<file path="config.mk">
export PLATFORM = ihp-sg13g2
export DESIGN_NAME = x_top_mem_arb
export DESIGN_NICKNAME = d
export VERILOG_FILES = /design/src/rtl/x_top_mem_arb.sv
export SDC_FILE = /design/constraint.sdc
export NUM_CORES = 1
export LEC_CHECK = 0
export ABC_CLOCK_PERIOD_IN_PS = 1800
export BUFFER_PORTS_ARGS = -buffer_cell sg13g2_buf_1
export CORE_ASPECT_RATIO = 0.75
export CORE_MARGIN = 20
export CORE_UTILIZATION = 47
export CTS_CLUSTER_DIAMETER = 40
export DETAILED_ROUTE_END_ITERATION = 12
export GPL_TIMING_DRIVEN = 1
export PLACE_DENSITY_LB_ADDON = 0.12
export SLEW_MARGIN = 20
export SYNTH_ARGS = -nofsm -noshare
export SYNTH_HDL_FRONTEND = slang
export SYNTH_SLANG_ARGS = --single-unit
</file>
<file path="constraint.sdc">
create_clock -name i_clk -period 1.8 [get_ports i_clk]
set_input_delay 0.54 -clock i_clk [delete_from_list [all_inputs] [get_ports i_clk]]
set_output_delay 0.54 -clock i_clk [all_outputs]
set_load 0.05 [all_outputs]
</file>
<file path="src/rtl/x_top_mem_arb.sv">
// Two-port arbiter sharing one memory bridge between two requesters.
// One port owns the bridge at a time. Its request is captured into registers
// and held on the bridge until the bridge accepts it. A watchdog raises a
// sticky flag when a granted transaction stalls too long.
module x_top_mem_arb #(
    parameter bit p_rr      = 1'b1,
    parameter int p_timeout = 100000
) (
    input  logic        i_clk,
    input  logic        i_nrst,
    input  logic        i_p0_valid,
    input  logic        i_p0_rnw,
    input  logic [31:0] i_p0_addr,
    input  logic [31:0] i_p0_data,
    output logic        o_p0_accept,
    output logic [31:0] o_p0_data,
    input  logic        i_p1_valid,
    input  logic        i_p1_rnw,
    input  logic [31:0] i_p1_addr,
    input  logic [31:0] i_p1_data,
    output logic        o_p1_accept,
    output logic [31:0] o_p1_data,
    output logic        o_m_valid,
    output logic        o_m_rnw,
    output logic [31:0] o_m_addr,
    output logic [31:0] o_m_data,
    input  logic        i_m_accept,
    input  logic [31:0] i_m_data,
    input  logic        i_clr,
    output logic [1:0]  o_grant,
    output logic        o_timeout
);

    localparam int c_cw = $clog2(p_timeout) + 1;

    typedef enum logic [1:0] {
        IDLE = 2'd0,
        G0   = 2'd1,
        G1   = 2'd2
    } state_t;

    state_t          state_q;
    state_t          state_d;
    logic            last_q;
    logic            last_d;
    logic            cap_en;
    logic            cap_sel;
    logic            m_rnw_q;
    logic [31:0]     m_addr_q;
    logic [31:0]     m_data_q;
    logic [c_cw-1:0] wd_cnt_q;
    logic            timeout_q;
    logic            granted;
    logic            wd_hit;

    assign granted = (state_q != IDLE);

    // The watchdog fires on the granted cycle that completes p_timeout stalled cycles.
    assign wd_hit = granted && !i_m_accept &&
                    (wd_cnt_q == c_cw'(p_timeout - 1));

    // Next-state logic: arbitration from IDLE, and handover or release on accept.
    always_comb begin
        // NOTE: every output of this block gets a default first, so no path
        // leaves a signal unassigned and no latch is inferred.
        state_d = state_q;
        last_d  = last_q;
        cap_en  = 1'b0;
        cap_sel = 1'b0;
        case (state_q)
            IDLE: begin
                if (i_p0_valid && i_p1_valid) begin
                    cap_en  = 1'b1;
                    // Round-robin gives the port that was not served last;
                    // fixed priority always gives port 0.
                    cap_sel = p_rr && !last_q;
                end else if (i_p0_valid) begin
                    cap_en  = 1'b1;
                    cap_sel = 1'b0;
                end else if (i_p1_valid) begin
                    cap_en  = 1'b1;
                    cap_sel = 1'b1;
                end
                if (cap_en) begin
                    state_d = cap_sel ? G1 : G0;
                end
            end
            G0: begin
                if (i_m_accept) begin
                    last_d = 1'b0;
                    // Port 0's own valid is stale here, so only port 1 can follow directly.
                    if (i_p1_valid) begin
                        cap_en  = 1'b1;
                        cap_sel = 1'b1;
                        state_d = G1;
                    end else begin
                        state_d = IDLE;
                    end
                end
            end
            G1: begin
                if (i_m_accept) begin
                    last_d = 1'b1;
                    if (i_p0_valid) begin
                        cap_en  = 1'b1;
                        cap_sel = 1'b0;
                        state_d = G0;
                    end else begin
                        state_d = IDLE;
                    end
                end
            end
            default: state_d = IDLE;
        endcase
    end

    // State register and last-served port.
    always_ff @(posedge i_clk or negedge i_nrst) begin
        // NOTE: sequential state uses non-blocking assignments so every
        // register samples pre-edge values regardless of statement order.
        if (!i_nrst) begin
            state_q <= IDLE;
            last_q  <= 1'b1;
        end else begin
            state_q <= state_d;
            last_q  <= last_d;
        end
    end

    // Capture the winning request when a grant starts; held for the whole grant.
    always_ff @(posedge i_clk or negedge i_nrst) begin
        // NOTE: these are plain registers, not a memory array, so they take the
        // async reset and drive known zeros onto the bridge after reset.
        if (!i_nrst) begin
            m_rnw_q  <= 1'b0;
            m_addr_q <= '0;
            m_data_q <= '0;
        end else if (cap_en) begin
            m_rnw_q  <= cap_sel ? i_p1_rnw  : i_p0_rnw;
            m_addr_q <= cap_sel ? i_p1_addr : i_p0_addr;
            m_data_q <= cap_sel ? i_p1_data : i_p0_data;
        end
    end

    // Watchdog: count granted cycles from grant entry, saturate, set sticky flag.
    always_ff @(posedge i_clk or negedge i_nrst) begin
        if (!i_nrst) begin
            wd_cnt_q  <= '0;
            timeout_q <= 1'b0;
        end else begin
            if (cap_en) begin
                wd_cnt_q <= '0;
            end else if (granted && (wd_cnt_q != '1)) begin
                wd_cnt_q <= wd_cnt_q + 1'b1;
            end
            if (wd_hit) begin
                timeout_q <= 1'b1;
            end else if (i_clr) begin
                timeout_q <= 1'b0;
            end
        end
    end

    assign o_m_valid   = granted;
    assign o_m_rnw     = m_rnw_q;
    assign o_m_addr    = m_addr_q;
    assign o_m_data    = m_data_q;
    assign o_grant     = {state_q == G1, state_q == G0};
    assign o_timeout   = timeout_q;

    assign o_p0_accept = (state_q == G0) && i_m_accept;
    assign o_p1_accept = (state_q == G1) && i_m_accept;
    assign o_p0_data   = o_p0_accept ? i_m_data : 32'h0;
    assign o_p1_data   = o_p1_accept ? i_m_data : 32'h0;

endmodule

</file>
==> key figures, run 1 <==
STA
  • Max Fclk: 0.572 GHz
  • Setup TNS: 0 ps
  • Pins over their fanout limit: 1
  • Clk_skew: 5.57 ps
  • Worst Slack Setup Final: 53.2 ps
  • Setup-failing EPs final: 0
  • Tmin final: 1750 ps
  • Fin crit share: 97.0%
  • Hold slack: 293 ps
  • Final Hold Vio Count: 0
  • RSZ-0062 raised after global routing: true
  • Least-Margin Pin Slew: 292 ps
  • Rel. slew slack: 88.3%
  • Max Slew Vio Count: 0

Synthesis
  • Syn Inst Count: 427
  • XOR/XNOR Fraction of Synth Area: 1.65%
  • Netlist Area Pre-Place: 8790 sq um
  • Post-synthesis compound-gate area fraction: 2.27%
  • Yosys Warn Count: 1
  • Seq/Total Area, Yosys: 48.5%
  • Largest family of logic cells by synthesized area: multiplexers
  • Simple-gate share of the synthesized area: 14.3%
  • Mux cell area share after synthesis: 27.0%
  • Yosys cell types: 31
  • Synthesized net count: 595
  • Avg Cell Area, Syn: 20.6 sq um
  • Yosys reg bits: 87

Floorplanning
  • Core Area: 17900 sq um
  • # rows: 30
  • N_taps: 0
  • Total Die Area: 31400 sq um
  • Starting density of the core: 49.2%
  • Io pins: 303
  • Die Y: 158 um
  • Die Span X: 198 um

Place
  • Final GP Congestion: 0.666
  • Detailed Place HPWL: 22.5 mm
  • IO Port Bufs: 302
  • Worst slack, placed: -122 ps
  • DP Cell Count: 759
  • Placed instance area: 12400 sq um

Power and ir drop
  • Worst VDD drop: 19.7 mV
  • Power density over the cells: 798 nW/um^2
  • Static Leak: 432 nW
  • Power, Total: 10.6 mW

Final layout
  • Post-route cell area: 13200 sq um
  • Nets@finish: 948
  • P&R area growth vs syn: 50.4%
  • Commonest non-fill, non-tap cells in the layout: buf_1, mux2_1, buf_8, dfrbpq_1, and2_1
  • Layout cell share with drive strength beyond 1: 17.4%
  • Commonest non-fill, non-tap cell in the layout: buf_1
  • # diodes: 0
  • Layout Cells excl Fill: 787
  • Post-route core utilization: 74.1%

Detailed routing
  • Iteration-0 DRC count of the detailed router: 174
  • Via density: 5.41
  • Routed WL per cell: 32.3 um
  • Final WL: 25.4 mm
  • Antenna-violating nets left: 0
  • Total number of vias: 4261
  • DRC Markers: 0
  • DRT Pass-1 Iters: 4

Worst setup path
  • Crit path cell chain: buf_2, nor2b_2, and2_1, buf_8, buf_8, and2_2, buf_8
  • CP Capture Type: output pin
  • Critical Path AT: 1210 ps
  • Launching point of the worst reg2reg path: state_q[1]$_DFFE_PN0P_
  • R2R depth: 10
  • Nature of the critical path startpoint: primary input
  • Worst path slowest cell: and2_1
  • Worst path required time: 1260 ps
  • Worst reg2reg setup slack: 360 ps
  • CP Max Fanout: 8
  • Crit path kind: primary input to output pin
  • Largest stage delay, worst path: 120 ps
  • Reg-to-Reg End: o_m_addr[15]$_DFFE_PN0P_
  • Worst path top cell family by delay: simple AND/OR/NAND/NOR gates
  • Critical Path Most Common Cell: buf_8
  • CP Buf/Inv Count: 4

Worst hold path
  • Hold EP: o_timeout$_DFFE_PN0P_
  • Hold path start: o_timeout$_DFFE_PN0P_
  • Worst Hold Path Cells: 2
  • Type of the worst min-delay path: register to register

Clocking
  • Clock slew at reported path FFs: 30 ps
  • CTS Buffer Depth: 2
  • Root buffer cell: buf_8
  • TritonCTS buffer count: 17
  • H-tree levels: 4
  • CTS tree: done
  • CTS sink count: 87
  • Worst-skew pair later-pin latency: 290 ps
  • CTS Hold Bufs: 0

Run
  • MaxCap Viol Count: 0

Run status
  • Outcome: complete, but fails checks
  • Failing checks: max-fanout violations

Global route
  • Vias in the first global route: 4705
  • Global-route wire length before repair: 37.2 mm
  • Initial antenna violation count: 0
  • Grt total ovfl: 0
  • Largest net degree at the start of global routing: 17
  • Tot GR Track Use: 10.6%
==> worst register-to-register path, stage by stage (launching register included) <==
cell and delay [ps]:
dfrbpq_2 220, nor2b_2 40, and2_1 90, buf_1 70, buf_1 60, o21ai_1 180
buf_2 150, buf_8 90, buf_1 110, mux2_1 180, mux2_1 120
==> metal layers <==
metal	vias up	routed length [um]	global-route usage (%)	share of wire (%)
Metal3	46	13400	20.1	53
Metal1	2253	-	-	-
Metal2	1956	11700	22.3	46
Metal5	-	80	0	0.31
Metal4	6	170	0.125	0.67
==> cell usage after synthesis, drive strengths merged <==
master | instances | share of area (%)
xnor2 | 10 | 1.7
a22oi | 1 | 0.12
mux2 | 131 | 27
nor4 | 6 | 0.87
o21ai | 9 | 0.93
and3 | 3 | 0.43
or2 | 1 | 0.10
a21oi | 9 | 0.93
inv | 9 | 0.58
dfrbpq | 87 | 48
nand4 | 4 | 0.50
buf | 32 | 5.7
a21o | 2 | 0.29
and2 | 74 | 7.6
nand3 | 3 | 0.31
and4 | 1 | 0.17
nand2b | 3 | 0.31
or4 | 1 | 0.17
nor2b | 3 | 0.35
nor2 | 19 | 1.6
nand2 | 9 | 0.74
nor3 | 10 | 1.1
==> final cells by class <==
| class | instances | area (sq um) |
|---|---|---|
| fillers | 742 | 4630 |
| flip-flops and latches | 87 | 4260 |
| repair buffers | 366 | 4110 |
| multi-input cells | 299 | 4000 |
| clock buffers | 17 | 749 |
| inverters | 9 | 50.8 |
| clock inverters | 9 | 49.0 |
==> cells by family after synthesis <==
logic type	after synthesis
buf+inv	41
xor+xnor	10
flops	87
mux	131
compound gates	21
simple gates	137
==> worst max-delay path by stage <==
stage / cells after the start / slack, ps / end / from
2_1_floorplan: 6 / -10 / o_p0_data[10] / i_m_accept
3_3_place_gp: 10 / -5 / o_m_addr[15]$_DFFE_PN0P_ / i_m_accept
3_5_place_dp: 9 / -120 / o_m_addr[28]$_DFFE_PN0P_ / i_m_accept
4_1_cts: 7 / 2 / o_p0_data[8] / i_m_accept
5_1_grt: 5 / -0.7 / o_p1_data[26] / state_q[1]$_DFFE_PN0P_
6_report: 7 / 50 / o_p0_data[27] / i_m_accept
==> sequential cells by signal (all words and copies together), names as in the netlist <==
name       flops
o_m_addr      32
o_m_data      32
wd_cnt_q      18
state_q        2
last_q         1
o_m_rnw        1
o_timeout      1
==> report_power, final <==
part	total [mW]	internal, mW	switching, mW
clock network	1.94	1.34	0.597
logic	4.65	1.96	2.69
registers	3.97	3.69	0.278
==> timing repair <==
item,in CTS,in global routing
setup buffers,2,0
gates cloned,0,0
setup endpoints to repair,32,53
pin swaps,0,2
gates resized for setup,2,8
Note: power is estimated with default switching activity, not from simulation.
==> run 2, diff against run 1 <==
- CELL_PAD_IN_SITES_DETAIL_PLACEMENT: default -> 0
- CELL_PAD_IN_SITES_GLOBAL_PLACEMENT: default -> 1
- CORE_UTILIZATION: 47 -> 36
- HOLD_SLACK_MARGIN: default -> 0.1
==> run 2 against run 1 <==
Net effect: the flow still finishes with violations (max-fanout violations); wire length shrank 3.4%; final cell count grew 0.25%; cell area grew 0.55%; clock skew shrank 1.0 ps; clock-buffer cell count is the same; register-to-register slack lost 20 ps; utilization shrank 18 points; critical path depth is the same; setup slack lost 9.6 ps; sequential share of layout area shrank 0.18 points; clock power is essentially flat; combinational power is essentially flat; largest cell class unchanged.
==> key figures, run 2 (synthesis results as in run 1) <==
Place
  • Detailed Place HPWL: 21.7 mm
  • Worst slack, placed: -55.2 ps
  • DP Cell Count: 757
  • Final GP Congestion: 0.600
  • IO Port Bufs: 302
  • Placed instance area: 12400 sq um

Detailed routing
  • Top layer reached by signal wires: Metal4
  • Via density: 5.33
  • DRT Pass-1 Iters: 4
  • Routed WL per cell: 31.1 um
  • Antenna-violating nets left: 0
  • Iteration-0 DRC count of the detailed router: 149
  • DR WL Metal4: 209 um
  • Total number of vias: 4204
  • DRC Markers: 0
  • Final WL: 24.6 mm
  • Metal3 wire len: 12.2 mm
  • WL Metal2: 12.2 mm

Global route
  • Global-route wire length before repair: 36.3 mm
  • Grt total ovfl: 0
  • Vias in the first global route: 4680
  • Tot GR Track Use: 8.36%
  • Largest net degree at the start of global routing: 17
  • Initial antenna violation count: 0

Clocking
  • CTS sink count: 87
  • Clock slew at reported path FFs: 30 ps
  • CTS tree: done
  • Root buffer cell: buf_8
  • CTS Buffer Depth: 2
  • H-tree levels: 4
  • Worst-skew pair later-pin latency: 290 ps
  • TritonCTS buffer count: 17
  • CTS Hold Bufs: 0

STA
  • Setup-failing EPs final: 0
  • Clk_skew: 4.55 ps
  • Setup TNS: 0 ps
  • Worst Slack Setup Final: 43.6 ps
  • Rel. slew slack: 87.7%
  • Pins over their fanout limit: 1
  • Least-Margin Pin Slew: 307 ps
  • Tmin final: 1760 ps
  • Max Slew Vio Count: 0
  • Fin crit share: 97.6%
  • Final Hold Vio Count: 0
  • Max Fclk: 0.569 GHz

Worst setup path
  • CP Capture Type: output pin
  • Nature of the critical path startpoint: primary input
  • Worst path slowest cell: and2_2
  • Crit path cell chain: buf_2, nor2b_2, and2_2, buf_8, buf_1, and2_2, buf_8
  • Worst path required time: 1260 ps
  • CP Max Fanout: 7
  • CP Buf/Inv Count: 4
  • Critical Path AT: 1220 ps
  • Crit path kind: primary input to output pin
  • Worst path top cell family by delay: simple AND/OR/NAND/NOR gates
  • Largest stage delay, worst path: 130 ps

Run status
  • Failing checks: max-fanout violations
  • Outcome: complete, but fails checks

Worst hold path
  • Type of the worst min-delay path: register to register

Floorplanning
  • Total Die Area: 38700 sq um
  • Core Area: 23800 sq um
  • Io pins: 303
  • Die Y: 175 um
  • Die Span X: 220 um
  • # rows: 35
  • N_taps: 0
  • Starting density of the core: 36.9%

Final layout
  • Layout cell share with drive strength beyond 1: 17.2%
  • Layout Cells excl Fill: 789
  • FILL cells: 1281
  • Commonest non-fill, non-tap cell in the layout: buf_1
  • Commonest non-fill, non-tap cells in the layout: buf_1, mux2_1, buf_8
  • Nets@finish: 950
  • # diodes: 0
  • Post-route cell area: 13300 sq um
  • P&R area growth vs syn: 51.2%

Power and ir drop
  • Combinational power share: 44.1%
  • Static Leak: 787 nW
  • Power, Total: 10.6 mW
  • Power density over the cells: 795 nW/um^2
  • Sw power: 3.54 mW
  • Internal Power: 7.02 mW
  • Worst VDD drop: 6.23 mV
  • Clock share of power: 18.5%
  • Sequential share of power: 37.5%
  • Sw frac: 33.5%

Run
  • MaxCap Viol Count: 0
-- run 2: layer usage --
layer	GRT usage, %	up-vias
Metal4	0	0
Metal1	-	2249
Metal3	15.0	31
Metal2	18.8	1924
Metal5	0	-
-- run 2: stage by stage --
stage | hold WS (ps) | utilization, %
after floorplan | 282 | -
after global placement | 285 | 52.1
after detailed placement | 294 | 52.1
after CTS | 304 | 55.5
after global routing | 319 | 55.8
final | 295 | 55.8
-- run 2: worst paths after layout --
kind                                   startpoint                        to  slack (ps)  cells after the start
setup / recovery                       i_m_accept             o_p0_data[24]          40                      7
hold reg to reg             o_timeout$_DFFE_PN0P_     o_timeout$_DFFE_PN0P_         300                      2
min in group asynchronous                  i_nrst   o_m_addr[9]$_DFFE_PN0P_         610                      1
max in group asynchronous                  i_nrst   wd_cnt_q[6]$_DFFE_PN0P_         810                      3
hold / removal              o_timeout$_DFFE_PN0P_     o_timeout$_DFFE_PN0P_         300                      2
setup reg to reg           state_q[1]$_DFFE_PN0P_  o_m_data[26]$_DFFE_PN0P_         340                      9
-- run 2: what timing repair did --
| item | CTS | global route |
|---|---|---|
| endpoints found under the setup margin | 32 | 37 |
| setup buffers | 0 | 6 |
| pin swaps | 0 | 3 |
| cloned | 0 | 0 |
| gates resized for setup | 3 | 6 |
-- run 2: power by group through the flow --
stage | registers, mW | clock network (mW) | logic [mW]
floorplan | 5.11 | 0 | 2.05
global placement | 3.97 | 0 | 4.66
detailed placement | 3.98 | 0 | 4.68
CTS | 3.97 | 1.99 | 4.70
global route | 4.03 | 2.06 | 4.92
finish | 3.96 | 1.95 | 4.66
-- run 2: final cells by class --
type | count | area (sq um) | area share [%]
multi-input cells | 299 | 4010 | 30.1
inverters | 9 | 50.8 | 0.382
repair buffers | 368 | 4180 | 31.4
clock inverters | 9 | 49.0 | 0.368
flip-flops and latches | 87 | 4260 | 32.1
clock buffers | 17 | 749 | 5.64
-- run 2: worst reg2reg max path, stage delays in order, from the launching register on --
cell	delay (ps)
dfrbpq_2	220
nor2b_2	40
and2_2	110
buf_1	70
buf_1	60
o21ai_1	190
buf_8	150
buf_1	170
mux2_1	210
mux2_1	110
==> run 3, diff against run 2 <==
- ABC_CLOCK_PERIOD_IN_PS: 1800 -> 2150
- CORE_UTILIZATION: 36 -> 39
- clock period: 1.8 -> 2.15 ns (I/O delays scaled with it)
==> run 3 against run 2 <==
Net effect: the flow still finishes with violations (max-fanout violations); register-to-register slack gained 360 ps; sequential power down 17%; utilization is 4.4 points higher; global-route usage is 0.81 points higher; combinational power shrank 19%; first-iteration DRC count decreased by 0.67%; die area fell by 6.1%; wire length grew 2.5%; setup slack better by 50 ps.
==> key figures, run 3 (synthesis results as in run 1) <==
Worst setup path
  • Worst reg2reg setup slack: 700 ps
  • CP Max Fanout: 8
  • Critical Path AT: 1410 ps
  • Crit path kind: primary input to output pin
  • Launching point of the worst reg2reg path: state_q[1]$_DFFE_PN0P_
  • CP Capture Type: output pin
  • Crit. Startpoint: i_m_accept
  • Nature of the critical path startpoint: primary input
  • Worst path required time: 1500 ps

Power and ir drop
  • Sequential share of power: 37.9%
  • Worst VDD drop: 5.10 mV
  • Combinational power share: 43.5%
  • Sw power: 2.97 mW
  • Static Leak: 667 nW
  • Power density over the cells: 672 nW/um^2
  • Sw frac: 34.1%
  • Internal Power: 5.75 mW
  • Clock share of power: 18.7%

STA
  • Clk_skew: 3.78 ps
  • RSZ-0062 raised after global routing: false
  • Pins over their fanout limit: 1
  • Setup TNS: 0 ps
  • Max Slew Vio Count: 0
  • Max Fclk: 0.486 GHz
  • Fin crit share: 95.7%
  • Least-Margin Pin Slew: 319 ps
  • Worst Slack Setup Final: 93.2 ps
  • Tmin final: 2060 ps
  • Final Hold Vio Count: 0
  • Setup-failing EPs final: 0
  • Rel. slew slack: 87.3%

Floorplanning
  • # rows: 33
  • Die Y: 170 um
  • N_taps: 0
  • Starting density of the core: 40.8%
  • Total Die Area: 36300 sq um
  • Die Span X: 213 um
  • Core Area: 21600 sq um
  • Io pins: 303

Detailed routing
  • Via density: 5.41
  • Antenna-violating nets left: 0
  • Metal3 wire len: 12.7 mm
  • WL Metal2: 12.4 mm
  • Total number of vias: 4228
  • Routed WL per cell: 32.2 um
  • DR WL Metal4: 85 um
  • DRT Pass-1 Iters: 4
  • Final WL: 25.2 mm
  • DRC Markers: 0
  • Iteration-0 DRC count of the detailed router: 148

Place
  • Detailed Place HPWL: 22.1 mm
  • Worst slack, placed: 88.9 ps
  • IO Port Bufs: 302
  • Final GP Congestion: 0.611

Worst hold path
  • Type of the worst min-delay path: register to register
  • Hold path start: o_timeout$_DFFE_PN0P_

Final layout
  • FILL cells: 1069
  • Commonest non-fill, non-tap cell in the layout: buf_1
  • P&R area growth vs syn: 47.6%
  • Commonest non-fill, non-tap cells in the layout: buf_1, mux2_1, dfrbpq_1
  • Layout cell share with drive strength beyond 1: 14.8%
  • Nets@finish: 943
  • # diodes: 0

Global route
  • Vias in the first global route: 4820
  • Grt total ovfl: 0
  • Largest net degree at the start of global routing: 17
  • Tot GR Track Use: 9.18%
  • Initial antenna violation count: 0
  • Global-route wire length before repair: 36.8 mm

Clocking
  • CTS Buffer Depth: 2
  • Setup bufs post-CTS: 0
  • CTS Hold Bufs: 0
  • CTS sink count: 87
  • Root buffer cell: buf_8
  • CTS tree: done
  • Post-CTS sizing: 0
  • Clock slew at reported path FFs: 30 ps
  • TritonCTS buffer count: 17
  • H-tree levels: 4
  • Worst-skew pair later-pin latency: 290 ps

Run status
  • Failing checks: max-fanout violations
  • Outcome: complete, but fails checks

Run
  • MaxCap Viol Count: 0
==> run 3: cell count changes in the layout (fill, tap and decap cells not counted), sizes merged <==
| cell | previous run | this run |
|---|---|---|
| buf | 385 | 378 |
==> run 3: per-stage QoR <==
step / total power [mW] / std cells / instance area [sq um] / hold slack (ps) / util (%)
floorplan: 6.00 / 427 / 8810 / 282 / -
global placement: 7.12 / 756 / 12200 / 279 / 56.5
detailed placement: 7.14 / 756 / 12200 / 287 / 56.5
CTS: 8.79 / 782 / 13000 / 300 / 60.2
global route: 9.06 / 782 / 13000 / 319 / 60.2
finish: 8.72 / 782 / 13000 / 294 / 60.2
==> run 3: per-layer routing <==
layer | global-route usage (%) | vias to the layer above | part of all wire [%]
Metal1 | - | 2238 | -
Metal5 | 0 | - | 0
Metal2 | 20.4 | 1959 | 49
Metal3 | 16.7 | 31 | 50
Metal4 | 0 | 0 | 0.34
==> run 3: worst paths after layout <==
path | to | depth (start not counted)
hold / removal | o_timeout$_DFFE_PN0P_ | 2
hold reg to reg | o_timeout$_DFFE_PN0P_ | 2
max in group asynchronous | wd_cnt_q[16]$_DFFE_PN0P_ | 3
min in group asynchronous | o_m_data[0]$_DFFE_PN0P_ | 1
setup / recovery | o_p0_data[8] | 7
setup reg to reg | o_m_data[12]$_DFFE_PN0P_ | 8
==> run 3: power groups by stage <==
stage          sequential [mW]  combinational [mW]  clock [mW]
6_report                  3.30                3.79        1.63
5_1_grt                   3.35                3.99        1.72
4_1_cts                   3.31                3.83        1.66
3_5_place_dp              3.32                3.82           0
3_3_place_gp              3.31                3.81           0
2_1_floorplan             4.28                1.72           0
==> run 3: critical path: stages <==
cell and delay (ps):
buf_1 70, nor2b_2 110, and2_1 170, buf_8 120, buf_8 80, and2_1 110, buf_8 100
==> run 3: final cells by class <==
cell class / count / area (sq um) / area share [%]
Timing Repair Buffer: 361 / 3870 / 29.8
Multi-Input combinational cell: 299 / 4000 / 30.8
Clock buffer: 17 / 749 / 5.77
Sequential cell: 87 / 4260 / 32.8
Clock inverter: 9 / 49.0 / 0.377
Inverter: 9 / 50.8 / 0.391
